$ cat src/rtl/reaction_sequencer.sv
// Reaction-timer round controller.
// A round runs arm -> random wait -> stimulus on -> ms reaction measurement -> result hold.
// The controller detects false starts and timeouts and tracks the best reaction time.
// A 1 ms tick is derived locally from clk50M.
//
// Ports:
//   clk50M      in   system clock
//   rst         in   asynchronous active-high reset
//   on          in   game enable (level, clk50M-synchronous); low forces IDLE
//   w           in   raw player button (asynchronous), only its synchronized rising edge is used
//   rnd[11:0]   in   LFSR value, sampled on IDLE->WAIT
//   A1          out  stimulus active (GO state)
//   LED1[9:0]   out  all bits equal A1
//   rt_ms[13:0] out  last reaction time in ms
//   best_ms     out  best valid reaction time, 16383 = none yet
//   new_best    out  one-cycle pulse on best_ms update
//   false_start out  high in FOUL
//   timeout     out  high in DONE when the round timed out
//   busy        out  high in WAIT or GO
module reaction_sequencer #(
  parameter int unsigned CLK_DIV      = 50000,
  parameter int unsigned MIN_DELAY_MS = 1000,
  parameter int unsigned MAX_RT_MS    = 9999
) (
  input  logic        clk50M,
  input  logic        rst,
  input  logic        on,
  input  logic        w,
  input  logic [11:0] rnd,
  output logic        A1,
  output logic [9:0]  LED1,
  output logic [13:0] rt_ms,
  output logic [13:0] best_ms,
  output logic        new_best,
  output logic        false_start,
  output logic        timeout,
  output logic        busy
);

  localparam int unsigned PW = (CLK_DIV > 1) ? $clog2(CLK_DIV) : 1;
  localparam logic [PW-1:0] PRE_LAST  = PW'(CLK_DIV - 1);
  localparam logic [13:0]   MIN_DELAY = 14'(MIN_DELAY_MS);
  localparam logic [13:0]   MAX_RT    = 14'(MAX_RT_MS);
  localparam logic [13:0]   BEST_NONE = 14'h3FFF;

  typedef enum logic [2:0] {
    S_IDLE,
    S_WAIT,
    S_GO,
    S_DONE,
    S_FOUL
  } state_t;

  state_t state_q, state_d;

  logic          w_meta_q, w_sync_q, w_prev_q;
  logic          press;
  logic [PW-1:0] presc_q, presc_d;
  logic          tick;
  logic [13:0]   delay_q, delay_d;
  logic [13:0]   rt_cnt_q, rt_cnt_d;
  logic [13:0]   rt_inc;
  logic [13:0]   rt_ms_q, rt_ms_d;
  logic [13:0]   best_q, best_d;
  logic          new_best_q, new_best_d;
  logic          to_q, to_d;
  logic          a1_q, a1_d;
  logic          entering;

  // Button synchronizer plus edge detector.
  always_ff @(posedge clk50M or posedge rst) begin
    if (rst) begin
      w_meta_q <= 1'b0;
      w_sync_q <= 1'b0;
      w_prev_q <= 1'b0;
    end else begin
      w_meta_q <= w;
      w_sync_q <= w_meta_q;
      w_prev_q <= w_sync_q;
    end
  end

  assign press = w_sync_q & ~w_prev_q;

  // The ms prescaler restarts on entry into WAIT and GO.
  // Wait and reaction times therefore count whole ticks from state entry.
  assign tick     = (presc_q == PRE_LAST);
  assign entering = ((state_d == S_WAIT) && (state_q != S_WAIT)) ||
                    ((state_d == S_GO)   && (state_q != S_GO));

  always_comb begin
    presc_d = presc_q + PW'(1);
    if (entering || tick) presc_d = '0;
  end

  // A tick coinciding with a press counts as elapsed.
  assign rt_inc = rt_cnt_q + {13'd0, tick};

  always_comb begin
    state_d    = state_q;
    delay_d    = delay_q;
    rt_cnt_d   = rt_cnt_q;
    rt_ms_d    = rt_ms_q;
    best_d     = best_q;
    new_best_d = 1'b0;
    to_d       = to_q;
    if (!on) begin
      state_d = S_IDLE;
    end else begin
      case (state_q)
        S_IDLE: begin
          if (press) begin
            state_d = S_WAIT;
            delay_d = MIN_DELAY + {2'b00, rnd};
          end
        end
        S_WAIT: begin
          if (press) begin
            state_d = S_FOUL;
          end else if (tick) begin
            if (delay_q <= 14'd1) begin
              state_d  = S_GO;
              delay_d  = '0;
              rt_cnt_d = '0;
            end else begin
              delay_d = delay_q - 14'd1;
            end
          end
        end
        S_GO: begin
          rt_cnt_d = rt_inc;
          if (press || (rt_inc >= MAX_RT)) begin
            state_d = S_DONE;
            rt_ms_d = (rt_inc >= MAX_RT) ? MAX_RT : rt_inc;
            to_d    = ~press;
            if (press && (rt_inc < best_q)) begin
              best_d     = rt_inc;
              new_best_d = 1'b1;
            end
          end
        end
        S_DONE: begin
          if (press) begin
            state_d = S_IDLE;
            to_d    = 1'b0;
          end
        end
        S_FOUL: begin
          if (press) state_d = S_IDLE;
        end
        default: state_d = S_IDLE;
      endcase
    end
  end

  assign a1_d = (state_d == S_GO);

  always_ff @(posedge clk50M or posedge rst) begin
    if (rst) begin
      state_q    <= S_IDLE;
      presc_q    <= '0;
      delay_q    <= '0;
      rt_cnt_q   <= '0;
      rt_ms_q    <= '0;
      best_q     <= BEST_NONE;
      new_best_q <= 1'b0;
      to_q       <= 1'b0;
      a1_q       <= 1'b0;
    end else begin
      state_q    <= state_d;
      presc_q    <= presc_d;
      delay_q    <= delay_d;
      rt_cnt_q   <= rt_cnt_d;
      rt_ms_q    <= rt_ms_d;
      best_q     <= best_d;
      new_best_q <= new_best_d;
      to_q       <= to_d;
      a1_q       <= a1_d;
    end
  end

  assign A1          = a1_q;
  assign LED1        = {10{a1_q}};
  assign rt_ms       = rt_ms_q;
  assign best_ms     = best_q;
  assign new_best    = new_best_q;
  assign false_start = (state_q == S_FOUL);
  assign timeout     = (state_q == S_DONE) && to_q;
  assign busy        = (state_q == S_WAIT) || (state_q == S_GO);

endmodule

$ cat config.mk
export PLATFORM = ihp-sg13g2
export DESIGN_NAME = reaction_sequencer
export DESIGN_NICKNAME = d
export VERILOG_FILES = /design/src/rtl/reaction_sequencer.sv
export SDC_FILE = /design/constraint.sdc
export NUM_CORES = 1
export LEC_CHECK = 0
export BUFFER_PORTS_ARGS = -buffer_cell sg13g2_buf_2
export CORE_MARGIN = 20
export CORE_UTILIZATION = 40
export DETAILED_ROUTE_END_ITERATION = 7
export PLACE_DENSITY = 0.57
export SLEW_MARGIN = 40
export SYNTH_ARGS = -nofsm -noshare
export SYNTH_HDL_FRONTEND = slang
export SYNTH_SLANG_ARGS = --single-unit
$ cat constraint.sdc
create_clock -name clk50M -period 2.5 [get_ports clk50M]
set_input_delay 0.5 -clock clk50M [delete_from_list [all_inputs] [get_ports clk50M]]
set_output_delay 0.5 -clock clk50M [all_outputs]
set_load 0.01 [all_outputs]
Word-level counts from Yosys, hierarchy flattened
Index checks and enable logic that the tools add are counted.

Bits in registers: 81. Latch bits: 0. RAM bits: 0. ROM bits: 0. Input port bits: 16. Output and inout port bits: 43. Word-level logic and storage cells: 81. Memories kept: 0.

$add $sub $neg: 4. Multiply operators: 0. Divide/modulo/power cells: 0. Magnitude comparators: 3. Equal/unequal tests: 15. Shift operators: 0. Multiplexer cells: 26. Bitwise operators: 3. Reductions and logical operators: 18.

Operators with widths (number): 14-bit two-way mux (8); 14-bit case mux with 2 select lines (2); 3-bit two-way mux (7); 16-bit by 1-bit adder with 16-bit output (second input constant) (1); 16-bit == test (second input constant) (1); 16-bit two-way mux (1); 14-bit by 1-bit adder with 14-bit output (1); 14-bit >= comparator (second input constant) (1); 14-bit by 1-bit less-or-equal comparator with 1-bit output (second input constant) (1); 14-bit < comparator (1); 14-bit by 1-bit subtractor with 14-bit output (second input constant) (1); 10-bit by 12-bit adder with 13-bit output (first input constant) (1); 2-bit inequality test (second input constant) (6); 3-bit case mux with 4 select lines (1); 5-bit AND reduction (2); 3-bit by 2-bit == test with 1-bit output (second input constant) (3); 4-bit AND reduction (2); 3-bit by 1-bit == test with 1-bit output (second input constant) (2); 1-bit two-way mux (6); 2-bit nonzero test (3); 1-bit logical AND (4); 1-bit logical OR (4); 3-bit == test (second input constant) (1); 3-bit zero test (1); other kinds (7) (8).

Logic depth before layout (Yosys ltp)
Gate-level depths: netlist (run 1).

Depth after elaboration: 12. Depth in mapped cells: 15. Mapped depth without buffers: 9.

Worst setup path before layout (run 1)
No wires, ideal clock.

Path kind: reg-to-reg. Start: reg presc_q[0]. End: reg best_q[2] (netlist: best_ms[2]). Library setup time: 0.132 ns. Arrival: 1.864 ns. Data required time: 2.368 ns. Setup slack: 0.504 ns. Cell stages (with the launch flop): 14. Path buffers: 4. Clock period less this slack: 1.996 ns. Path through: dfrbpq_1 buf_8 nand4_1 nor4_2 and4_1 buf_8 mux2_1 a221oi_1 and3_1 a21o_2 buf_8 buf_8 o21ai_1 nand4_1.

Longest elaborated chain between the ends: 5. Elaborated cells on any way between the ends: 7. Those cells by class: add/sub: 1; order compare: 2; eq/ne: 1; reduce/logical: 3.

RTL lines: from (decl) (RTL line 58) `logic [PW-1:0] presc_q, presc_d;`; from (signal assigned) (RTL line 171) `presc_q <= presc_d;`; 16-bit == test * (RTL line 87) `assign tick = (presc_q == PRE_LAST);`; 14-bit by 1-bit adder with 14-bit output * (RTL line 97) `assign rt_inc = rt_cnt_q + {13'd0, tick};`; 14-bit >= comparator / 14-bit < comparator (equally long branches) (RTL line 132, 136); 1-bit logical OR / 1-bit logical AND (equally long branches) (RTL line 132, 136); 4-bit AND reduction (no source line); to (signal assigned) (RTL line 175) `best_q <= best_d;`; to (decl) (RTL line 64) `logic [13:0] best_q, best_d;`.

Every way passes the cells marked *; elsewhere a longest branch is shown, timed or not. A chain may end at the register's enable or synchronous reset.

Worst setup path in the final report (run 1)
Start: reg presc_q[0]. End: reg best_q[6] (netlist: best_ms[6]).

Same word-level chain as after synthesis.

==> key figures, run 1 <==
Worst setup path
  – Crit Path Max Fanout: 8
  – Worst Path Buf+Inv: 2
  – Crit path largest cell delay: about 0.27 ns
  – WP data arrival: 2.49 ns
  – Largest delay contributor family on the critical path: simple AND/OR/NAND/NOR gates
  – Crit path from: presc_q[0]
  – CP startpoint kind: flip-flop
  – CP endpoint kind: flip-flop
  – Req. time, crit path: 2.68 ns
  – Critical path's slowest cell: nor3_1
  – Kind of critical path: reg2reg
  – Cell Chain, Critical Path: and4_1 > nand4_1 > buf_1 > nor3_1 > mux2_1 > a221oi_1 > and3_1 > a21o_2 > buf_1 > o21ai_1 > nand4_1
  – Worst R2R Start: presc_q[0]

Yosys
  – Ys Warns: 1
  – XOR/XNOR share of the synthesized area: 0.0535
  – Post-synthesis mux area share: 0.00723
  – Mapped cell area: 10,000 um^2
  – Compound-Gate Fraction of Synth Area: 0.158
  – Post-Syn Instances: 713
  – Main combinational cell family by area after synthesis: simple AND/OR/NAND/NOR gates
  – Post-synth net total: about 730
  – Register bit total from synthesis: ~80
  – Simple-Gate Fraction of Synth Area: 0.295
  – Unique masters post-synth: 35
  – Register area share after synthesis: 0.395
  – Mapped Avg Cell Area: roughly 14 um^2

Route
  – Metal3 wire length: ~9600 um
  – DR iter-0 viols: between 300 and 400
  – Metal2 wire length: about 11,000 um
  – Metal4 layer wire length in the routed design: about 790 um
  – TritonRoute pass-1 iters: 5
  – Drt wl/cell: 26.5 um
  – Vias: between 5,000 and 6,000
  – DRC viols: 0
  – WL final: between 20,000 and 25,000 um
  – Post-route ant nets: 0
  – Via/cell ratio: roughly 6.6

Cells and area
  – Storage cell area: roughly 4000 um^2
  – Filler cells: 1,514
  – Finished Cell Area: ~11,000 um^2
  – Synth-to-Final Area Change: 12.5%
  – Area of the multi-input gates: ~5200 um^2
  – Layout net count: 814
  – # diodes: 0
  – Layout cell share with drive strength beyond 1: 0.115

Floorplan
  – Core area: 24,500 um^2
  – Tap cells: 0
  – Die height: 198 um
  – Initial Utilization: 0.410
  – Die ar.: 39,400 um^2
  – Die width: ~200 um
  – Site Rows: 41
  – I/O Pins: between 50 and 60

STA
  – Max-slew violations: 0
  – TNS Setup: 0 ns
  – Relative slew margins: 0.834
  – Final setup vio count: 0
  – Slew @ Worst Pin: ~0.42 ns
  – Pins over their fanout limit: 1
  – Final period utilization: 0.923
  – Worst clock skew: around 0.007 ns
  – Tmin final: roughly 2.3 ns
  – Fin. Hold Viols: 0
  – Achievable Freq: 433 MHz
  – RSZ-0062 raised after global routing: no

Worst hold path
  – HP Start: w_meta_q
  – Hold crit path type: reg2reg

CTS
  – Clock sinks: approximately 80
  – Setup bufs post-CTS: 0
  – Root Buffer: buf_8
  – Clock-pin slew on the worst setup and hold paths: 0.03 ns
  – Resized cells post-CTS: 0
  – Worst skew pair latency: ~0.3 ns
  – CTS H-tree depth: 4
  – Hold Buf Count CTS: 0
  – CTS tree: built
  – CTS Buffer Depth: 2
  – Num CTS Buffers: 17

Global route
  – Global route total overflow: 0
  – Pin count of the biggest net entering global routing: 17
  – Initial antenna violation count: 0
  – Vias in the first global route: around 5,200
  – Global-route wire length before repair: roughly 33,000 um
  – Overall Global Routing Usage: 0.0732

Placement
  – Post-DP HPWL: about 17,000 um
  – I/O Buffers: 58
  – Area of placed instances: ~10,000 um^2
  – GPL Wtd Cong: approximately 0.56

Pwr
  – Pwr Density: between 300 and 400 nW/um^2
  – VDD IR max: just under 8 mV
  – Leakage power total: a little under 900 nW

Run
  – Maxcap violations: 0

Status
  – Failing checks: fanout limit
  – Status: finished with violations
registers in the layout (all words and copies together), names as in the netlist:
name      flops
w_sync_q      1
delay_q      14
rt_ms        14
w_prev_q      1
A1            1
to_q          1
rt_cnt_q     14
presc_q      16
state_q       3
new_best      1
best_ms      14
w_meta_q      1
layer usage:
metal   up-vias  part of all wire  global-route usage
Metal2     2457              0.52               0.182
Metal3      139              0.45               0.117
Metal5        -           0.00093                   0
Metal1     2719                 -                   -
Metal4        2             0.037             0.00136
worst reg2reg max path, stage by stage (launching register included):
cell,delay [ns]
dfrbpq_1,0.24
and4_1,0.26
nand4_1,0.13
buf_1,0.17
nor3_1,0.28
mux2_1,0.24
a221oi_1,0.18
and3_1,0.20
a21o_2,0.17
buf_1,0.16
o21ai_1,0.11
nand4_1,0.06
through the flow:
step / power, mW / cells / worst slack, ns / hold WS (ns) / util
finish: 3.46 / 811 / 0.192 / 0.192 / 0.462
CTS: 3.48 / 811 / 0.226 / 0.192 / 0.462
detailed placement: 2.03 / 779 / 0.235 / 0.184 / 0.428
global placement: 2.03 / 779 / 0.289 / 0.187 / 0.428
floorplan: 2.00 / 713 / 0.388 / 0.184 / -
global route: 3.56 / 811 / 0.00830 / 0.195 / 0.462
cells by family after synthesis:
logic type             Yosys count
flip-flops                      81
AND/OR/NAND/NOR                322
AO/OA/AOI/OAI                  158
XOR/XNOR                        37
buffers and inverters          111
multiplexers                     4
cells in the mapped netlist:
master | number | area, um^2
or2_1 | 10 | 90.7
nor3_1 | 36 | 327
a21oi_1 | 34 | 308
and4_1 | 9 | 131
xnor2_1 | 19 | 276
or4_1 | 6 | 87.1
inv_1 | 35 | 191
dfrbpq_1 | 81 | 3970
buf_2 | 9 | 81.6
nor2b_2 | 1 | 12.7
a221oi_1 | 8 | 116
mux2_1 | 4 | 72.6
buf_8 | 6 | 142
buf_4 | 8 | 116
nand3b_1 | 1 | 12.7
nand2b_2 | 2 | 29.0
nand2b_1 | 8 | 72.6
nor4_1 | 21 | 229
nor4_2 | 4 | 87.1
a21o_1 | 14 | 178
or3_1 | 1 | 12.7
a21o_2 | 2 | 29.0
buf_1 | 53 | 385
nor2b_1 | 20 | 181
nor2_1 | 73 | 530
nand2_1 | 55 | 399
o21ai_1 | 81 | 735
and3_1 | 6 | 76.2
nand3_1 | 24 | 218
a22oi_1 | 16 | 174
a21oi_2 | 3 | 43.5
xor2_1 | 18 | 261
and2_1 | 11 | 99.8
nor2_2 | 1 | 10.9
nand4_1 | 33 | 359
power by group:
part / total (mW) / switching, mW / internal [mW]
registers: 1.87 / 0.0501 / 1.82
clock network: 1.44 / 0.459 / 0.976
logic: 0.151 / 0.0862 / 0.0646
total: 3.46 / 0.595 / 2.86
area by class of cell:
cell class                      instances  share of cell area
Sequential cell                        81               0.351
Inverter                               35              0.0169
Timing Repair Buffer                  142               0.102
Clock inverter                         15             0.00723
Clock buffer                           17              0.0663
Multi-Input combinational cell        521               0.457
path summary, 6_finish.rpt:
path	end	slack, ns	depth (start not counted)
max	best_ms[6]	0.19	11
min	w_sync_q	0.19	0
max reg2reg	best_ms[6]	0.19	11
min reg2reg	w_sync_q	0.19	0
max in group asynchronous	best_ms[7]	1.34	4
min in group asynchronous	rt_cnt_q[9]	0.61	2
placed cells by master, fill, tap and decap left out, types with 10 or more instances in the layout:
master,count
a22oi_1,16
nand4_1,33
buf_1,79
and2_1,11
a21oi_1,34
a21o_1,14
dfrbpq_1,81
inv_1,50
nor4_1,21
buf_16,16
buf_2,62
nand3_1,24
nand2_1,55
xnor2_1,19
or2_1,10
nor3_1,36
nor2_1,73
nor2b_1,20
o21ai_1,81
xor2_1,18
Power figures use the tool's default switching activity.
==> run 2: changes to the inputs <==
Settings changed: ABC_AREA set to 1, PLACE_DENSITY 0.57 to 0.58.
==> key figures, run 2 <==
Status
  – Status: finished with violations
  – Failing checks: fanout limit

Pwr
  – Leakage power total: around 640 nW
  – P_int: between 3 and 4 mW
  – Pwr Density: 378 nW/um^2
  – Switching share of total power: 0.179
  – VDD IR max: 3.42 mV
  – Clock Power Share: 0.383
  – Logic pwr share: 0.074
  – Sw power: 660 uW
  – Sequential Power Share: 0.543

Cells and area
  – Most flops, register: presc_q
  – Layout Utilization: 0.507
  – Filler cells: 1,142
  – Layout net count: ~720
  – Commonest non-fill, non-tap cell in the layout: nand2_1
  – Area of the multi-input gates: 3360 um^2
  – Layout cell share with drive strength beyond 1: 0.149
  – # diodes: 0
  – Max FFs per register: 16
  – Most frequent cells in the layout: 119 x nand2_1, 104 x inv_1, 76 x dfrbpq_1
  – Storage cell area: between 3000 and 4000 um^2
  – Fin cells: 719
  – Synth-to-Final Area Change: 21.7%

Placement
  – Post-DP HPWL: 12,200 um
  – DP Cell Count: between 600 and 700
  – GPL Wtd Cong: about 0.51
  – I/O Buffers: 58

CTS
  – Clock-pin slew on the worst setup and hold paths: about 0.03 ns
  – Worst skew pair latency: 0.30 ns
  – Root Buffer: buf_8
  – CTS Buffer Depth: 2
  – Num CTS Buffers: 17
  – CTS tree: built
  – CTS H-tree depth: 4
  – Hold Buf Count CTS: 0
  – Clock sinks: between 80 and 90

STA
  – Achievable Freq: 422 MHz
  – Pins over their fanout limit: 1
  – Worst clock skew: about 0.0052 ns
  – Max-slew violations: 0
  – Tmin final: 2.37 ns
  – Relative slew margins: 0.870
  – Final hold slack: between 0.15 and 0.2 ns
  – Slew @ Worst Pin: about 0.33 ns
  – Fin. Hold Viols: 0
  – RSZ-0062 raised after global routing: yes
  – Final period utilization: 0.947
  – Final setup vio count: 0

Global route
  – Vias in the first global route: 4,086
  – Global-route wire length before repair: ~25,000 um
  – Overall Global Routing Usage: 0.0652
  – Global route total overflow: 0
  – Pin count of the biggest net entering global routing: 17
  – Initial antenna violation count: 0

Floorplan
  – Die height: between 150 and 200 um
  – I/O Pins: slightly below 60
  – Die ar.: between 30,000 and 40,000 um^2
  – Die width: between 150 and 200 um
  – Initial Utilization: 0.416
  – Tap cells: 0
  – Core area: approximately 19,000 um^2
  – Site Rows: 36

Yosys
  – Unique masters post-synth: 24
  – Register area share after synthesis: 0.496
  – Register bit total from synthesis: between 80 and 90
  – Mapped cell area: around 8000 um^2
  – Post-Syn Instances: about 590
  – Post-synth net total: a little over 600
  – Mapped Avg Cell Area: roughly 14 um^2
  – Ys Warns: 1
  – Synth top area share: 0.496
  – Synth area leader: dfrbpq_1
  – Dominant cells by area after synthesis: dfrbpq_1 50%, nand2_1 11%, inv_1 6.3%, nor2_1 6.3%, o21ai_1 4.5%
  – Synth cell count leaders: 125 x nand2_1, 92 x inv_1, 81 x dfrbpq_1
  – Most numerous cell in the Yosys netlist: nand2_1
  – Top FF cell, synth: dfrbpq_1

Worst setup path
  – Kind of critical path: reg2reg
  – Req. time, crit path: around 2.7 ns
  – Crit Path Max Fanout: 5
  – CP startpoint kind: flip-flop
  – Critical path's slowest cell: dfrbpq_2
  – CP endpoint kind: flip-flop
  – Crit path largest cell delay: 0.19 ns
  – WP data arrival: between 2 and 3 ns
  – Cell Chain, Critical Path: nand2_2 > inv_2 > nand2_2 > nor2_2 > nand4_1 > nor2_2 > nand3_1 > nor2_2 > nand3_1 > inv_1 > nand3_1 > nor2_1 > nand2_2 > xnor2_1 > nand2_2 > nand2_2 > nand3_1 > buf_4 > nor2_2 > buf_1 > buf_1 > nand3_1 > nand2_1

Route
  – DR iter-0 viols: about 190
  – Metal4 layer wire length in the routed design: about 440 um
  – Post-route ant nets: 0
  – Vias: slightly above 4,000
  – Via/cell ratio: 5.71
  – TritonRoute pass-1 iters: 4
  – Metal3 wire length: 7300 um
  – WL final: around 16,000 um
  – Metal2 wire length: roughly 8000 um
  – DRC viols: 0
  – Drt wl/cell: around 22 um

Worst hold path
  – Hold crit path type: reg2reg

Run
  – Maxcap violations: 0
run 2: timing repair:
item / 4_1_cts / 5_1_grt
endpoints found under the setup margin: 0 / 28
setup buffers: 0 / 13
resized for setup: 0 / 25
run 2: cells by family (layout without fill, tap and decap cells):
family,count (synthesis),after routing,synth area share
and+or+nand+nor,288,288,0.287
AOI/OAI and AO/OA,95,95,0.117
buffers and inverters,118,249,0.0885
xor gates and xnor gates,6,6,0.0109
DFF,81,81,0.496
run 2: critical path, delay by kind of cell, from the launching register on:
family / cells / cell delay, ns
and+or+nand+nor: 17 / 1.51
buffers and inverters: 5 / 0.41
DFF: 1 / 0.19
xor gates and xnor gates: 1 / 0.14
run 2: metrics by stage:
stage / total power, mW / setup WS, ns / instance area [um^2] / setup TNS, ns
finish: 3.68 / 0.133 / 9730 / 0
global route: 3.81 / -0.111 / 9730 / -0.800
global placement: 2.27 / 0.156 / 8710 / 0
CTS: 3.70 / 0.0422 / 9550 / 0
detailed placement: 2.28 / 0.0848 / 8710 / 0
floorplan: 2.19 / 0.174 / 8000 / 0
run 2: power by group through the flow:
stage          registers [mW]  logic [mW]  clock network, mW
2_1_floorplan            2.00       0.188                  0
3_3_place_gp             2.01       0.263                  0
3_5_place_dp             2.01       0.269                  0
4_1_cts                  2.00       0.272               1.44
5_1_grt                  2.01       0.310               1.49
6_report                 2.00       0.272               1.41
run 2: layout make-up:
class | instances | share of cell area
multi-input cells | 389 | 0.346
clock buffers | 17 | 0.0770
repair buffers | 125 | 0.108
inverters | 92 | 0.0520
flip-flops and latches | 81 | 0.409
clock inverters | 15 | 0.00839
run 2: metal layers:
| metal | track usage | vias to the layer above | part of all wire |
|---|---|---|---|
| Metal5 | 0 | - | 0 |
| Metal4 | 0 | 0 | 0.028 |
| Metal3 | 0.109 | 79 | 0.46 |
| Metal2 | 0.157 | 1842 | 0.51 |
| Metal1 | - | 2185 | - |
run 2: worst paths after layout:
check / to / from / cells past startpoint / slack [ns]
min in group asynchronous: rt_cnt_q[10] / rst / 2 / 0.55
max in group asynchronous: delay_q[8] / rst / 4 / 1.41
hold reg to reg: w_sync_q / w_meta_q / 0 / 0.20
setup reg to reg: best_ms[13] / presc_q[9] / 23 / 0.13
setup / recovery: best_ms[13] / presc_q[9] / 23 / 0.13
hold / removal: w_sync_q / w_meta_q / 0 / 0.20
==> run 3: changes to the inputs <==
==> constraint.sdc (replaced) <==
create_clock -name clk50M -period 2.5 [get_ports clk50M]
set_input_delay 0.125 -clock clk50M [delete_from_list [all_inputs] [get_ports clk50M]]
set_output_delay 0.125 -clock clk50M [all_outputs]
set_load 0.01 [all_outputs]
==> key figures, run 3 (same netlist as run 2, synthesis figures left out) <==
CTS
  – CTS Buffer Depth: 2
  – CTS tree: built
  – Clock sinks: 81
  – Num CTS Buffers: 17
  – Clock-pin slew on the worst setup and hold paths: about 0.03 ns
  – Worst skew pair latency: ~0.30 ns
  – Root Buffer: buf_8
  – CTS H-tree depth: 4

Global route
  – Global-route wire length before repair: about 25,000 um
  – Vias in the first global route: roughly 4,100
  – Global route total overflow: 0
  – Initial antenna violation count: 0
  – Pin count of the biggest net entering global routing: 17
  – Overall Global Routing Usage: 0.0657

Pwr
  – VDD IR max: approximately 5.2 mV
  – Pwr Density: between 300 and 400 nW/um^2
  – Leakage power total: between 600 and 700 nW

Cells and area
  – Layout cell share with drive strength beyond 1: 0.174
  – Most frequent cells in the layout: 107 x nand2_1, 104 x inv_1, 73 x dfrbpq_1
  – Synth-to-Final Area Change: 23.7%
  – Max FFs per register: 16
  – # diodes: 0
  – Layout net count: approximately 730
  – Most flops, register: presc_q
  – Commonest non-fill, non-tap cell in the layout: nand2_1
  – Fin cells: between 700 and 800

Placement
  – DP Cell Count: roughly 670
  – I/O Buffers: 58
  – Post-DP HPWL: around 12,000 um
  – GPL Wtd Cong: between 0.5 and 0.6

STA
  – Pins over their fanout limit: 1
  – Final hold slack: roughly 0.069 ns
  – Fin. Hold Viols: 0
  – Relative slew margins: 0.873
  – Slew @ Worst Pin: about 0.32 ns
  – Worst clock skew: around 0.0067 ns
  – Final setup vio count: 0
  – Achievable Freq: between 400 and 500 MHz
  – Tmin final: 2.37 ns
  – Final period utilization: 0.947
  – RSZ-0062 raised after global routing: yes
  – Max-slew violations: 0

Floorplan
  – Die height: about 180 um
  – Site Rows: 36
  – Initial Utilization: 0.416
  – I/O Pins: 59
  – Core area: 19,200 um^2
  – Tap cells: 0
  – Die ar.: approximately 33,000 um^2
  – Die width: around 180 um

Route
  – WL final: 15,900 um
  – Metal4 layer wire length in the routed design: around 260 um
  – Drt wl/cell: between 20 and 25 um
  – Metal2 wire length: 8390 um
  – DR iter-0 viols: 203
  – Highest routed layer: Metal5
  – Via/cell ratio: 5.63
  – DRC viols: 0
  – Post-route ant nets: 0
  – Vias: 4,084
  – Metal3 wire length: roughly 7200 um
  – TritonRoute pass-1 iters: 4

Status
  – Failing checks: fanout limit
  – Status: finished with violations

Worst setup path
  – Crit Path Max Fanout: 8
  – Req. time, crit path: between 2 and 3 ns
  – CP startpoint kind: flip-flop
  – Kind of critical path: reg2reg
  – CP endpoint kind: flip-flop
  – WP data arrival: around 2.6 ns

Run
  – Maxcap violations: 0

Worst hold path
  – Hold crit path type: in2reg
==> run 3: cell count changes in the layout (fill, tap and decap cells not counted), sizes merged <==
cell / before / now
buf: 142 / 148
dlygate4sd3: 0 / 1
==> run 3: path summary, 6_finish.rpt <==
check                             endpoint  depth (start not counted)  slack [ns]  startpoint
worst min register to register    w_sync_q                          0        0.19    w_meta_q
worst max-delay path            best_ms[6]                         25        0.13  presc_q[8]
worst min-delay path            delay_q[0]                          3        0.07      rnd[0]
min in group asynchronous       presc_q[0]                          2        0.16         rst
worst max register to register  best_ms[6]                         25        0.13  presc_q[8]
max in group asynchronous         rt_ms[7]                          5        1.67         rst
==> run 3: per-stage QoR <==
stage	total power, mW	setup slack, ns	TNS [ns]	util	area [um^2]
detailed placement	2.28	0.0236	0	0.454	8710
CTS	3.71	0.00138	0	0.498	9560
global route	3.82	-0.0664	-0.701	0.515	9890
floorplan	2.19	0.174	0	-	8000
global placement	2.27	0.166	0	0.454	8710
finish	3.69	0.131	0	0.515	9890
==> run 3: cell type report <==
type,instances,area (um^2)
fillers,1159,9310
flip-flops and latches,81,3980
multi-input cells,389,3410
repair buffers,132,1160
clock buffers,17,749
inverters,92,506
clock inverters,15,81.6
==> run 3: report_power, final <==
group	total, mW	internal [mW]	switching, mW
clock network	1.42	0.975	0.441
registers	2.00	1.93	0.0654
logic	0.279	0.117	0.163
==> run 3: repair_timing <==
item | in CTS | in global routing
hold buffers | 1 | 0
gates resized for setup | 0 | 45
setup buffers | 0 | 21
endpoints found under the hold margin | 1 | 0
endpoints found under the setup margin | 0 | 29
==> run 3: critical path, cell delays in order, from the launching register on <==
cell and delay [ns]:
dfrbpq_2 0.19, nand2_2 0.06, inv_2 0.04, nand2_2 0.04
nor2_2 0.06, nand4_1 0.18, nor2_2 0.10, nand3_1 0.12
nor2_2 0.09, nand3_1 0.09, inv_1 0.05, nand3_1 0.13
buf_1 0.10, o21ai_1 0.12, nand2_2 0.09, nand2_2 0.05
nand2_2 0.07, nand2_2 0.05, nand3_1 0.09, buf_4 0.11
nor2_2 0.07, buf_8 0.09, nand2_2 0.08, buf_8 0.11
nand2_2 0.04, nand2_2 0.05
==> run 3: per-layer routing <==
metal / track usage / vias up
Metal5: 0 / -
Metal4: 0 / 2
Metal3: 0.110 / 53
Metal2: 0.158 / 1822
Metal1: - / 2207
